`src/rtl/cmd_arbiter_pkg.sv`:
```
// Shared types and constants for the cmd_arbiter slice.
package kt_arb_pkg;

    typedef enum logic [1:0] {
        IDLE,
        ISSUE,
        EXEC,
        RESP
    } state_t;

    typedef enum logic {
        OWN_RMT,
        OWN_TC
    } owner_t;

    localparam logic [7:0] ACK_BYTE = 8'hA5;
    localparam logic [7:0] NAK_BYTE = 8'h5A;

    // Watchdog counter width: short for simulation builds, long for silicon.
    function automatic int unsigned wdog_width(input int unsigned fast_sim);
        return (fast_sim != 0) ? 16 : 26;
    endfunction

endpackage

```
`src/rtl/cmd_arbiter_if.sv`:
```
// Requester, cmd_proc and response signals of the command arbiter.
// slave: the arbiter's view. master: the surrounding system's view.
interface cmd_arbiter_if;

    logic [15:0] rmt_cmd;
    logic        rmt_cmd_rdy;
    logic        rmt_clr_cmd_rdy;
    logic [15:0] tc_cmd;
    logic        tc_cmd_rdy;
    logic        tc_clr_cmd_rdy;
    logic [15:0] cmd;
    logic        cmd_rdy;
    logic        cp_clr_cmd_rdy;
    logic        cp_send_resp;
    logic [7:0]  tx_data;
    logic        trmt;
    logic        tc_done;
    logic        tc_nak;
    logic        owner;
    logic        busy;

    modport slave (
        input  rmt_cmd, rmt_cmd_rdy, tc_cmd, tc_cmd_rdy, cp_clr_cmd_rdy, cp_send_resp,
        output rmt_clr_cmd_rdy, tc_clr_cmd_rdy, cmd, cmd_rdy, tx_data, trmt,
               tc_done, tc_nak, owner, busy
    );

    modport master (
        output rmt_cmd, rmt_cmd_rdy, tc_cmd, tc_cmd_rdy, cp_clr_cmd_rdy, cp_send_resp,
        input  rmt_clr_cmd_rdy, tc_clr_cmd_rdy, cmd, cmd_rdy, tx_data, trmt,
               tc_done, tc_nak, owner, busy
    );

endinterface

```
`src/rtl/cmd_arbiter_wdog.sv`:
```
// Clear/enable watchdog counter. Stops at all ones; all ones is the timeout.
module cmd_wdog #(
    parameter int unsigned WIDTH = 16
) (
    input  logic clk,
    input  logic rst_n,
    input  logic clr,
    input  logic en,
    output logic timeout
);

    logic [WIDTH-1:0] cnt_q;

    assign timeout = &cnt_q;

    // Count while enabled, hold at saturation, clear has priority.
    always_ff @(posedge clk or negedge rst_n) begin
        if (!rst_n) begin
            cnt_q <= '0;
        end else if (clr) begin
            cnt_q <= '0;
        end else if (en && !timeout) begin
            cnt_q <= cnt_q + WIDTH'(1);
        end
    end

endmodule

```
`src/rtl/cmd_arbiter.sv`:
```
// Two-requester command arbiter in front of cmd_proc.
// Optional macro CMD_ARB_RR_EN: round-robin tie breaking instead of
// fixed remote-over-tour priority.
module cmd_arbiter
    import kt_arb_pkg::*;
#(
    parameter int unsigned FAST_SIM = 1,
    parameter logic [7:0]  ACK      = ACK_BYTE,
    parameter logic [7:0]  NAK      = NAK_BYTE,
    // Derived from FAST_SIM; a narrower override only shortens the timeout.
    parameter int unsigned WDOG_W   = wdog_width(FAST_SIM)
) (
    input logic         clk,
    input logic         rst_n,
    cmd_arbiter_if.slave bus
);

    state_t      state_q, state_d;
    owner_t      owner_q, owner_d;
    logic [15:0] cmd_q, cmd_d;
    logic        cmd_rdy_q, cmd_rdy_d;
    logic [7:0]  tx_data_q, tx_data_d;
    logic        trmt_q, trmt_d;
    logic        tc_done_q, tc_done_d;
    logic        tc_nak_q, tc_nak_d;
    logic        rmt_clr_q, rmt_clr_d;
    logic        tc_clr_q, tc_clr_d;
    logic        busy_q, busy_d;

    logic wd_clr, wd_en, wd_timeout;
    logic any_req, pick_tc;
    logic resp_go, resp_nak;

    cmd_wdog #(
        .WIDTH(WDOG_W)
    ) u_wdog (
        .clk    (clk),
        .rst_n  (rst_n),
        .clr    (wd_clr),
        .en     (wd_en),
        .timeout(wd_timeout)
    );

    assign any_req = bus.rmt_cmd_rdy | bus.tc_cmd_rdy;

`ifdef CMD_ARB_RR_EN
    owner_t last_owner_q;

    // A tie goes to whoever was not served last; a lone requester always wins.
    assign pick_tc = bus.tc_cmd_rdy & (~bus.rmt_cmd_rdy | (last_owner_q == OWN_RMT));

    // Remember the most recent grant; reset to tour so remote wins the first tie.
    always_ff @(posedge clk or negedge rst_n) begin
        if (!rst_n) begin
            last_owner_q <= OWN_TC;
        end else if (state_q == IDLE && any_req) begin
            last_owner_q <= pick_tc ? OWN_TC : OWN_RMT;
        end
    end
`else
    assign pick_tc = bus.tc_cmd_rdy & ~bus.rmt_cmd_rdy;
`endif

    // Next state and next registered outputs.
    always_comb begin
        state_d   = state_q;
        owner_d   = owner_q;
        cmd_d     = cmd_q;
        cmd_rdy_d = cmd_rdy_q;
        tx_data_d = tx_data_q;
        trmt_d    = 1'b0;
        tc_done_d = 1'b0;
        tc_nak_d  = 1'b0;
        rmt_clr_d = 1'b0;
        tc_clr_d  = 1'b0;
        wd_clr    = 1'b0;
        wd_en     = 1'b0;
        resp_go   = 1'b0;
        resp_nak  = 1'b0;

        unique case (state_q)
            IDLE: begin
                wd_clr = 1'b1;
                if (any_req) begin
                    state_d   = ISSUE;
                    owner_d   = pick_tc ? OWN_TC : OWN_RMT;
                    cmd_d     = pick_tc ? bus.tc_cmd : bus.rmt_cmd;
                    cmd_rdy_d = 1'b1;
                    rmt_clr_d = ~pick_tc;
                    tc_clr_d  = pick_tc;
                end
            end
            ISSUE: begin
                wd_en = 1'b1;
                if (wd_timeout) begin
                    cmd_rdy_d = 1'b0;
                    resp_go   = 1'b1;
                    resp_nak  = 1'b1;
                end else if (bus.cp_clr_cmd_rdy) begin
                    cmd_rdy_d = 1'b0;
                    state_d   = EXEC;
                end
            end
            EXEC: begin
                wd_en = 1'b1;
                // Completion beats a simultaneous timeout.
                if (bus.cp_send_resp) begin
                    resp_go = 1'b1;
                end else if (wd_timeout) begin
                    resp_go  = 1'b1;
                    resp_nak = 1'b1;
                end
            end
            RESP: begin
                wd_clr  = 1'b1;
                state_d = IDLE;
            end
            default: begin
                state_d = IDLE;
            end
        endcase

        if (resp_go) begin
            state_d = RESP;
            if (owner_q == OWN_RMT) begin
                trmt_d    = 1'b1;
                tx_data_d = resp_nak ? NAK : ACK;
            end else begin
                tc_done_d = 1'b1;
                tc_nak_d  = resp_nak;
            end
        end

        busy_d = (state_d != IDLE);
    end

    // State and output registers.
    always_ff @(posedge clk or negedge rst_n) begin
        if (!rst_n) begin
            state_q   <= IDLE;
            owner_q   <= OWN_RMT;
            cmd_q     <= '0;
            cmd_rdy_q <= 1'b0;
            tx_data_q <= '0;
            trmt_q    <= 1'b0;
            tc_done_q <= 1'b0;
            tc_nak_q  <= 1'b0;
            rmt_clr_q <= 1'b0;
            tc_clr_q  <= 1'b0;
            busy_q    <= 1'b0;
        end else begin
            state_q   <= state_d;
            owner_q   <= owner_d;
            cmd_q     <= cmd_d;
            cmd_rdy_q <= cmd_rdy_d;
            tx_data_q <= tx_data_d;
            trmt_q    <= trmt_d;
            tc_done_q <= tc_done_d;
            tc_nak_q  <= tc_nak_d;
            rmt_clr_q <= rmt_clr_d;
            tc_clr_q  <= tc_clr_d;
            busy_q    <= busy_d;
        end
    end

    assign bus.cmd             = cmd_q;
    assign bus.cmd_rdy         = cmd_rdy_q;
    assign bus.owner           = owner_q;
    assign bus.tx_data         = tx_data_q;
    assign bus.trmt            = trmt_q;
    assign bus.tc_done         = tc_done_q;
    assign bus.tc_nak          = tc_nak_q;
    assign bus.rmt_clr_cmd_rdy = rmt_clr_q;
    assign bus.tc_clr_cmd_rdy  = tc_clr_q;
    assign bus.busy            = busy_q;

endmodule

```
`src/flat_wrapper.sv`:
```
// flat-port wrapper written by rule: the top's interface ports become plain ports
module cmd_arbiter_flat import kt_arb_pkg::*;
#(
    parameter int unsigned FAST_SIM = 1,
    parameter logic [7:0]  ACK      = ACK_BYTE,
    parameter logic [7:0]  NAK      = NAK_BYTE,
                                                                            
    parameter int unsigned WDOG_W   = wdog_width(FAST_SIM)
)
  (clk, rst_n, bus_rmt_cmd, bus_rmt_cmd_rdy, bus_tc_cmd, bus_tc_cmd_rdy, bus_cp_clr_cmd_rdy, bus_cp_send_resp, bus_rmt_clr_cmd_rdy, bus_tc_clr_cmd_rdy, bus_cmd, bus_cmd_rdy, bus_tx_data, bus_trmt, bus_tc_done, bus_tc_nak, bus_owner, bus_busy);
  cmd_arbiter_if bus_i ();
  input logic clk;
  input logic rst_n;
  input wire logic [$bits(bus_i.rmt_cmd)-1:0] bus_rmt_cmd;
  input wire logic [$bits(bus_i.rmt_cmd_rdy)-1:0] bus_rmt_cmd_rdy;
  input wire logic [$bits(bus_i.tc_cmd)-1:0] bus_tc_cmd;
  input wire logic [$bits(bus_i.tc_cmd_rdy)-1:0] bus_tc_cmd_rdy;
  input wire logic [$bits(bus_i.cp_clr_cmd_rdy)-1:0] bus_cp_clr_cmd_rdy;
  input wire logic [$bits(bus_i.cp_send_resp)-1:0] bus_cp_send_resp;
  output wire logic [$bits(bus_i.rmt_clr_cmd_rdy)-1:0] bus_rmt_clr_cmd_rdy;
  output wire logic [$bits(bus_i.tc_clr_cmd_rdy)-1:0] bus_tc_clr_cmd_rdy;
  output wire logic [$bits(bus_i.cmd)-1:0] bus_cmd;
  output wire logic [$bits(bus_i.cmd_rdy)-1:0] bus_cmd_rdy;
  output wire logic [$bits(bus_i.tx_data)-1:0] bus_tx_data;
  output wire logic [$bits(bus_i.trmt)-1:0] bus_trmt;
  output wire logic [$bits(bus_i.tc_done)-1:0] bus_tc_done;
  output wire logic [$bits(bus_i.tc_nak)-1:0] bus_tc_nak;
  output wire logic [$bits(bus_i.owner)-1:0] bus_owner;
  output wire logic [$bits(bus_i.busy)-1:0] bus_busy;
  assign bus_i.rmt_cmd = bus_rmt_cmd;
  assign bus_i.rmt_cmd_rdy = bus_rmt_cmd_rdy;
  assign bus_i.tc_cmd = bus_tc_cmd;
  assign bus_i.tc_cmd_rdy = bus_tc_cmd_rdy;
  assign bus_i.cp_clr_cmd_rdy = bus_cp_clr_cmd_rdy;
  assign bus_i.cp_send_resp = bus_cp_send_resp;
  assign bus_rmt_clr_cmd_rdy = bus_i.rmt_clr_cmd_rdy;
  assign bus_tc_clr_cmd_rdy = bus_i.tc_clr_cmd_rdy;
  assign bus_cmd = bus_i.cmd;
  assign bus_cmd_rdy = bus_i.cmd_rdy;
  assign bus_tx_data = bus_i.tx_data;
  assign bus_trmt = bus_i.trmt;
  assign bus_tc_done = bus_i.tc_done;
  assign bus_tc_nak = bus_i.tc_nak;
  assign bus_owner = bus_i.owner;
  assign bus_busy = bus_i.busy;
  cmd_arbiter #(.FAST_SIM(FAST_SIM), .ACK(ACK), .NAK(NAK), .WDOG_W(WDOG_W)) u_core (.clk(clk), .rst_n(rst_n), .bus(bus_i));
endmodule
```
`config.mk`:
```
export PLATFORM = ihp-sg13g2
export DESIGN_NAME = cmd_arbiter_flat
export DESIGN_NICKNAME = d
export VERILOG_FILES = /design/src/rtl/cmd_arbiter_pkg.sv /design/src/rtl/cmd_arbiter_if.sv /design/src/rtl/cmd_arbiter_wdog.sv /design/src/rtl/cmd_arbiter.sv /design/src/flat_wrapper.sv
export SDC_FILE = /design/constraint.sdc
export NUM_CORES = 1
export LEC_CHECK = 0
export ABC_AREA = 1
export BUFFER_PORTS_ARGS = -buffer_cell sg13g2_buf_2
export CORE_ASPECT_RATIO = 1.4
export CORE_MARGIN = 20
export CORE_UTILIZATION = 50
export DETAILED_ROUTE_END_ITERATION = 7
export GPL_ROUTABILITY_DRIVEN = 0
export PLACE_DENSITY = 0.8
export SLEW_MARGIN = 0
export SYNTH_ARGS = -nofsm -noshare
export SYNTH_HDL_FRONTEND = slang
export SYNTH_SLANG_ARGS = --single-unit
```
`constraint.sdc`:
```
create_clock -name clk -period 3.7 [get_ports clk]
set_input_delay 0.74 -clock clk [delete_from_list [all_inputs] [get_ports clk]]
set_output_delay 0.74 -clock clk [all_outputs]
set_load 0.02 [all_outputs]
```
-- Word level (Yosys, flattened, before mapping)
Cells that the tools add are included.
- add/subtract/negate cells: 1
- multipliers: 0
- div/mod/pow operators: 0
- order comparisons: 0
- equal/unequal tests: 5
- shifts and indexed selects: 0
- muxes and demuxes: 31
- bitwise operators: 5
- reductions and logical operators: 12
- operator list (cell ; number):
    two-way mux 16 bit ; 3
    two-way mux 1 bit ; 19
    adder 16 x 1 -> 16 bit, second input constant ; 1
    AND reduction 16 bit ; 1
    two-way mux 2 bit ; 4
    two-way mux 8 bit ; 1
    case mux 1 bit (2 select lines) ; 3
    case mux 2 bit (3 select lines) ; 1
    nonzero test 2 bit ; 3
    == test 2 bit, second input constant ; 2
    AND reduction 2 bit ; 2
    OR reduction 2 bit ; 2
    inequality test 3 bit, second input constant ; 1
    NOT 1 bit ; 3
    AND reduction 3 bit ; 1
    == test 2 x 1 -> 1 bit, second input constant ; 1
    zero test 2 bit ; 1
    inequality test 2 x 1 -> 1 bit, second input constant ; 1
    bitwise AND 1 bit ; 1
    logical AND 1 bit ; 1
    zero test 1 bit ; 1
    OR 1 bit ; 1
- register bits after elaboration: 50
- latch bits: 0
- memory bits (writable): 0
- memory bits (read-only): 0
- bits of input ports: 38
- output and inout bits: 32
- word-level logic and storage cells: 66
- memories kept: 0

-- Logic depth before layout (Yosys ltp)
Gate-level depths: netlist of run 1.
- depth in word-level cells: 6
- gate-level depth with buffers: 9
- mapped depth without buffers: 9

-- By module
From an unflattened synthesis of run 1, not the netlist that was laid out.
- cells, all modules: 273
- area total of the unflattened synthesis: 4189.4 um2
- modules (own cells, without submodules) (module ; times used ; cells an instance ; area each (um2)):
    cmd_arbiter ; 1 ; 143 ; 2491.1
    cmd_wdog ; 1 ; 130 ; 1698.3

-- Worst setup path after synthesis of run 1
Ideal clock, no wire load.
- path type: input-to-reg
- from: input port bus_tc_cmd_rdy
- to: register u_core.cmd_q[12], in the netlist u_core.bus.cmd[12]
- setup time: 0.126 ns
- arrival time: 1.246 ns
- required time: 3.574 ns
- slack: 2.328 ns
- stages: 6
- path buffers: 1
- path through: inv_1 > nor2_1 > buf_1 > nor2b_1 > a21oi_1 > a21oi_1
- word-level cells in the longest chain between the ends: 2
- elaborated cells on any way between the ends: 4
- classes of those cells: mux (1); bitwise (2); reduce/logical (1)
- ends and longest elaborated chain (element ; line ; source):
    start: declaration ; flat_wrapper.sv:17 ; input wire logic [$bits(bus_i.tc_cmd_rdy)-1:0] bus_tc_cmd_rdy;
    bitwise AND 1 bit or OR 1 bit (tied branches) ; cmd_arbiter.sv:61, cmd_arbiter.sv:44 ;
    two-way mux 16 bit or AND reduction 2 bit (tied branches) ; - ;
    end signal: assignment ; cmd_arbiter.sv:154 ; cmd_q <= cmd_d;
    end: declaration ; cmd_arbiter.sv:20 ; logic [15:0] cmd_q, cmd_d;
Parallel ways exist; a longest one is shown, timed or not.
A chain may end at the register's enable or synchronous reset.

-- Worst setup path after layout of run 1
- from: input port bus_tc_cmd_rdy
- to: register u_core.cmd_q[9], in the netlist u_core.bus.cmd[9]
Same word-level chain as after synthesis.

==> implementation parameters, run 1 <==
Parameter                              Value

Timing
  Worst clock skew ... 0.00543 ns
  Finish-stage setup viols ... 0
  Highest attainable clock frequency ... 549 MHz
  Max-fanout violation count ... 0
  Final worst hold slack ... 0.289 ns
  Final Max Slew Viols ... 0
  Slew margin rel. ... 0.870
  Setup tns final ... 0 ns
  Fraction of the cycle the final worst path needs ... 0.492
  Worst Max-Slew Pin Slew ... 0.327 ns
  Hold Fails Final Rpt ... 0
  Clock period minus worst slack ... 1.82 ns
  RSZ-0062 raised after global routing ... no

Worst hold path
  Path class of the lowest-slack min-delay path ... flip-flop to flip-flop
  Depth of the worst hold-timing path ... 2

Critical path
  Cell with the largest stage delay on the worst path ... sg13g2_a21oi_1
  Crit. End Element ... flip-flop
  Worst-path fanout max ... 8
  Count of cells along the worst register-to-register path ... 9
  Most frequent cell on the critical path ... sg13g2_buf_1
  Kind of critical path ... input pin to flip-flop
  Startpoint type of the worst setup path ... input pin
  Data arrival time of the worst path ... 1.92 ns
  R2r setup slk ... 2.02 ns
  Crit-path max cell delay ... 0.18 ns
  Cell-by-cell listing of the critical path ... buf_2 -> inv_1 -> a21oi_1 -> buf_1 -> buf_1 -> buf_1 -> buf_1 -> buf_1 -> nor2_1 -> a21oi_1
  Required time of the critical path ... 3.80 ns

Drt
  Pre-Repair DR Iteration Count ... 4
  Total vias in the final route ... 1651
  Routed wire length per instance ... 20.9 µm
  Violation count after the first detailed-route iteration ... 81
  Post-detailed-routing wire length ... 6620 µm
  Via-to-Cell Ratio ... 5.21
  Number of remaining DRC errors ... 0
  Antenna-violating nets left ... 0

Finish
  Top library cells by usage in the layout, fill and taps aside ... sg13g2_buf_2, sg13g2_dfrbpq_1, sg13g2_a21oi_1
  Non-filler cells, final ... 317
  Area growth from synthesis to layout ... 21.6%
  Number of filler instances in the final layout ... 401
  Most common library cell in the layout ignoring fill and taps ... sg13g2_buf_2
  Number of nets in the finished design ... 353
  Share of final-layout standard cells stronger than drive strength 1 ... 0.265
  Antenna diode instance count ... 0

Floorplanning
  Starting density of the core ... 0.525
  Die boundary width ... 113 µm
  Boundary Pins ... 70
  Number of rows in the core area ... 26
  Total Die Area ... 0.0161 mm²
  Core area ... 0.00712 mm²
  TAP cells ... 0
  Height of the chip ... 142 µm

Pwr
  Worst ir drop on vdd ... 4.65 mV
  Leakage power of the design ... 178 nW
  Power Total ... 1.48 mW
  Power density over the cells ... 327 mW/mm²

CTS
  Total setup buffers inserted after CTS ... 0
  Insertion delay of the later-clocked pin in the worst-skew pair ... 0.23 ns
  Count of hold buffers inserted by post-cts repair ... 0
  Post-CTS clock slew at the launch and capture registers of the worst setup and hold paths ... 0.04 ns
  H-Tree Depth ... 3
  Number of resized instances in the post-cts repair step ... 0
  Cts bufs inserted ... 9
  CTS root buf ... sg13g2_buf_4
  Clock tree from TritonCTS ... done
  CTS Sinks ... 44
  Bufs on Longest Clock Path ... 2

Yosys
  Synthesis warning total ... 1
  Post-synthesis sequential element count ... 44
  Unique cell type count in the Yosys netlist ... 20
  Biggest area contributors in the synthesized netlist ... sg13g2_dfrbpq_1, sg13g2_a21oi_1, sg13g2_nor2_1
  Cell type contributing the most total cell area after synthesis ... sg13g2_dfrbpq_1
  Synthesized cell area ... 0.00374 mm²
  Syn Nets ... 268
  Top-area cell type share of the netlist area ... 0.577
  Mean Syn Cell Area ... 16.3 µm²
  Post-Syn Instances ... 230
  Sequential share of the synthesized area ... 0.577

Place
  Number of port buffers ... 69
  Cell count after placement ... 304
  Post-DP HPWL ... 5510 µm

GRT
  Largest net degree at the start of global routing ... 9
  GRT Total Usage ... 0.0612
  Total overflow reported by the global router ... 0
  Initial antenna violation count ... 0
  Via count of the first global-routing pass ... 1759
  Global-route wire length before repair ... 10600 µm

Flow run
  Count of max-cap constraint violations ... 0

Run status
  Status ... completed
kinds of logic after synthesis:
kind of cell	Yosys count	synth area share
buffers and inverters	38	0.0641
XOR/XNOR	10	0.0388
flip-flops	44	0.577
AND/OR/NAND/NOR	83	0.186
AO/OA/AOI/OAI	55	0.134
flip-flops by register name (all words and copies together) (netlist names):
signal / count
u_core.bus.cmd: 16
u_core.state_q: 2
u_core.bus.tc_clr_cmd_rdy: 1
u_core.bus.owner: 1
u_core.bus.rmt_clr_cmd_rdy: 1
u_core.bus.tc_done: 1
u_core.bus.busy: 1
u_core.bus.tx_data: 2
u_core.bus.cmd_rdy: 1
u_core.bus.trmt: 1
u_core.u_wdog.cnt_q: 16
u_core.bus.tc_nak: 1
Yosys cell counts, drive strengths merged:
cell and count:
buf 14, a21o 1, xnor2 7, inv 24, nand2 20, nor2b 19, nand3 4, nor2 32
a21oi 40, xor2 3, and2 1, nand4 2, o21ai 14, dfrbpq 44, nand2b 1, nor3 4
layer usage:
metal / vias up / wire, µm / share of wire / GRT usage
Metal1: 942 / - / - / -
Metal4: 0 / 55 / 0.0083 / 0
Metal5: - / 0 / 0 / 0
Metal3: 14 / 3050 / 0.46 / 0.103
Metal2: 695 / 3520 / 0.53 / 0.148
where the power goes:
part	switching, mW	internal, mW	total, mW
Sequential	0.0504	0.832	0.883
Combinational	0.253	0.157	0.410
Clock	0.0995	0.0925	0.192
critical path: cells and delay by family:
kind                   cells  cell delay [ns]
buffers and inverters      7             0.89
AND/OR/NAND/NOR            1             0.06
AO/OA/AOI/OAI              2             0.24
path summary, 6_finish.rpt:
kind | startpoint | endpoint
hold / removal | u_core.u_wdog.cnt_q[5] | u_core.u_wdog.cnt_q[5]
hold reg to reg | u_core.u_wdog.cnt_q[5] | u_core.u_wdog.cnt_q[5]
min in group asynchronous | rst_n | u_core.bus.cmd[12]
setup reg to reg | u_core.u_wdog.cnt_q[0] | u_core.u_wdog.cnt_q[9]
setup / recovery | bus_tc_cmd_rdy | u_core.bus.cmd[9]
max in group asynchronous | rst_n | u_core.bus.tc_done
final cells by class:
cell class / count / area [µm²] / area share
repair buffers: 88 / 764 / 0.168
inverters: 24 / 131 / 0.0287
clock inverters: 4 / 21.8 / 0.00479
flip-flops and latches: 44 / 2160 / 0.474
multi-input cells: 148 / 1340 / 0.295
clock buffers: 9 / 131 / 0.0287
through the flow:
stage           util  area (µm²)  setup slack (ns)
5_1_grt        0.638        4550              1.72
4_1_cts        0.638        4550              1.89
3_5_place_dp   0.617        4390              1.64
3_3_place_gp   0.617        4390              1.71
6_report       0.638        4550              1.88
2_1_floorplan      -        3740              2.33
Power figures use the tool's default switching activity.
==> inputs of run 2 (changes only) <==
==> constraint.sdc (replaced) <==
create_clock -name clk -period 1.9 [get_ports clk]
set_input_delay 0.38 -clock clk [delete_from_list [all_inputs] [get_ports clk]]
set_output_delay 0.38 -clock clk [all_outputs]
set_load 0.02 [all_outputs]
==> run 2 against run 1 <==
  * Non-clock buffer count is 2 higher
  * Power grew 95%
  * Flip-flop and latch count stayed put
  * Critical path type is now flip-flop to flip-flop
  * Largest power group unchanged
  * Highest routed layer unchanged
==> implementation parameters, run 2 (synthesized netlist as in run 1, its figures left out) <==
Parameter                              Value

Run status
  Status ... completed

Timing
  RSZ-0062 raised after global routing ... no
  Worst Max-Slew Pin Slew ... 0.335 ns (+0.00798 ns)
  Setup tns final ... 0 ns (unchanged)
  Hold Fails Final Rpt ... 0 (unchanged)
  Max-fanout violation count ... 0 (unchanged)
  Final worst hold slack ... 0.289 ns (-0.000172 ns)
  Worst clock skew ... 0.00507 ns (-0.000365 ns)
  Clock period minus worst slack ... 1.53 ns
  Highest attainable clock frequency ... 653 MHz
  Slew margin rel. ... 0.866 (-0.00318)
  Finish-stage setup viols ... 0 (unchanged)
  Fraction of the cycle the final worst path needs ... 0.805
  Final Max Slew Viols ... 0 (unchanged)

Finish
  Number of nets in the finished design ... 355 (+0.57%)
  Antenna diode instance count ... 0 (unchanged)
  FF/Latch Area ... 0.00216 mm² (unchanged)
  Top library cells by usage in the layout, fill and taps aside ... sg13g2_buf_2, sg13g2_dfrbpq_1, sg13g2_a21oi_1
  Share of final-layout standard cells stronger than drive strength 1 ... 0.266 (+0.00147)
  Most common library cell in the layout ignoring fill and taps ... sg13g2_buf_2
  Number of filler instances in the final layout ... 370 (-7.7%)
  Non-filler cells, final ... 319 (+0.63%)
  Multi-input logic area ... 0.00134 mm² (unchanged)
  Area growth from synthesis to layout ... 22.0%

Drt
  Routed Metal2 length ... 3590 µm (+2.0%)
  Metal4 WL post-DR ... 69 µm (+25%)
  Number of remaining DRC errors ... 0 (unchanged)
  Antenna-violating nets left ... 0 (unchanged)
  Post-detailed-routing wire length ... 6690 µm (+0.97%)
  Pre-Repair DR Iteration Count ... 4 (unchanged)
  Routed wire length per instance ... 21.0 µm (+0.33%)
  Metal3 WL ... 3030 µm (-0.66%)
  Total vias in the final route ... 1664 (+0.79%)
  Violation count after the first detailed-route iteration ... 57 (-30%)
  Via-to-Cell Ratio ... 5.22 (+0.16%)

GRT
  Initial antenna violation count ... 0 (unchanged)
  Total overflow reported by the global router ... 0 (unchanged)
  Layer with the highest usage after global routing ... Metal2
  Metal4 Track Usage GR ... 0 (unchanged)
  Global-route wire length before repair ... 10800 µm (+1.8%)
  Largest net degree at the start of global routing ... 9 (unchanged)
  GRT Total Usage ... 0.0628 (+0.00151)
  Metal3 capacity usage during global routing ... 0.105 (+0.00228)
  Via count of the first global-routing pass ... 1771 (+0.68%)
  GR Util Metal2 ... 0.152 (+0.00395)

CTS
  Insertion delay of the later-clocked pin in the worst-skew pair ... 0.22 ns (about the same)
  Count of hold buffers inserted by post-cts repair ... 0 (unchanged)
  Total setup buffers inserted after CTS ... 0 (unchanged)
  Cts bufs inserted ... 9 (unchanged)
  CTS Sinks ... 44 (unchanged)
  Number of resized instances in the post-cts repair step ... 0 (unchanged)
  H-Tree Depth ... 3 (unchanged)
  CTS root buf ... sg13g2_buf_4
  Clock tree from TritonCTS ... done
  Bufs on Longest Clock Path ... 2 (unchanged)
  Post-CTS clock slew at the launch and capture registers of the worst setup and hold paths ... 0.04 ns (about the same)

Floorplanning
  Starting density of the core ... 0.525 (unchanged)
  Die boundary width ... 113 µm (unchanged)
  Boundary Pins ... 70 (unchanged)
  Number of rows in the core area ... 26 (unchanged)
  Total Die Area ... 0.0161 mm² (unchanged)
  Height of the chip ... 142 µm (unchanged)
  TAP cells ... 0 (unchanged)
  Core area ... 0.00712 mm² (unchanged)

Pwr
  Worst ir drop on vdd ... 7.00 mV (+50%)
  Power density over the cells ... 636 mW/mm² (+95%)
  Leakage power of the design ... 184 nW (+3.7%)

Worst hold path
  Path class of the lowest-slack min-delay path ... flip-flop to flip-flop
  Depth of the worst hold-timing path ... 2 (unchanged)

Place
  Cell count after placement ... 306 (+0.66%)
  Number of port buffers ... 69 (unchanged)
  Post-DP HPWL ... 5550 µm (+0.61%)

Critical path
  Worst r2r dst ... u_core.u_wdog.cnt_q[11]
  Data arrival time of the worst path ... 1.62 ns (-0.30 ns)
  Startpoint type of the worst setup path ... flip-flop
  Reg-to-reg critical path startpoint ... u_core.u_wdog.cnt_q[0]
  R2r setup slk ... 0.37 ns (-1.65 ns)
  Kind of critical path ... flip-flop to flip-flop
  Critical path startpoint ... u_core.u_wdog.cnt_q[0]
  Worst-path fanout max ... 8 (unchanged)
  Crit. End Element ... flip-flop
  Required time of the critical path ... 1.99 ns (-1.81 ns)
  Crit path capture ... u_core.u_wdog.cnt_q[11]
  Count of cells along the worst register-to-register path ... 9 (unchanged)

Flow run
  Count of max-cap constraint violations ... 0 (unchanged)
==> run 2: cell type report <==
cell class | instances | area share
multi-input combinational | 148 | 0.294
sequential | 44 | 0.473
timing repair buffer | 90 | 0.171
clock inverter | 4 | 0.00477
clock buffer | 9 | 0.0286
inverter | 24 | 0.0286
==> run 2: worst min path at each step <==
| stage | from | to | slack (ns) |
|---|---|---|---|
| 4_1_cts | u_core.bus.cmd_rdy | u_core.bus.cmd_rdy | 0.30 |
| 5_1_grt | bus_rmt_cmd_rdy | u_core.bus.rmt_clr_cmd_rdy | 0.31 |
| 6_report | u_core.bus.cmd_rdy | u_core.bus.cmd_rdy | 0.29 |
| 3_5_place_dp | u_core.bus.cmd_rdy | u_core.bus.cmd_rdy | 0.28 |
| 3_3_place_gp | u_core.u_wdog.cnt_q[5] | u_core.u_wdog.cnt_q[5] | 0.27 |
| 2_1_floorplan | u_core.u_wdog.cnt_q[5] | u_core.u_wdog.cnt_q[5] | 0.26 |
==> run 2: routing by layer <==
| layer | vias up | share of wire |
|---|---|---|
| Metal5 | - | 0 |
| Metal4 | 0 | 0.010 |
| Metal3 | 18 | 0.45 |
| Metal2 | 702 | 0.54 |
| Metal1 | 944 | - |
==> run 2: power by group <==
part           internal, mW  switching, mW
sequential             1.62         0.0922
clock                 0.180          0.196
combinational         0.306          0.504
==> run 2: stage by stage <==
| stage | setup slack [ns] | area, µm² | power (mW) | utilization |
|---|---|---|---|---|
| 2_1_floorplan | 0.672 | 3740 | 2.21 | - |
| 3_3_place_gp | 0.454 | 4410 | 2.54 | 0.619 |
| 3_5_place_dp | 0.380 | 4410 | 2.56 | 0.619 |
| 4_1_cts | 0.356 | 4560 | 2.93 | 0.640 |
| 5_1_grt | 0.192 | 4560 | 3.06 | 0.640 |
| 6_report | 0.370 | 4560 | 2.90 | 0.640 |
==> run 2: critical path, stage by stage (launching register included) <==
cell and delay, ns:
sg13g2_dfrbpq_1 0.22, sg13g2_nand3_1 0.12, sg13g2_nor3_2 0.15, sg13g2_nand2_2 0.13
sg13g2_nor3_2 0.13, sg13g2_nand3_1 0.15, sg13g2_nor2b_2 0.08, sg13g2_nand4_1 0.16
sg13g2_buf_1 0.18, sg13g2_o21ai_1 0.07
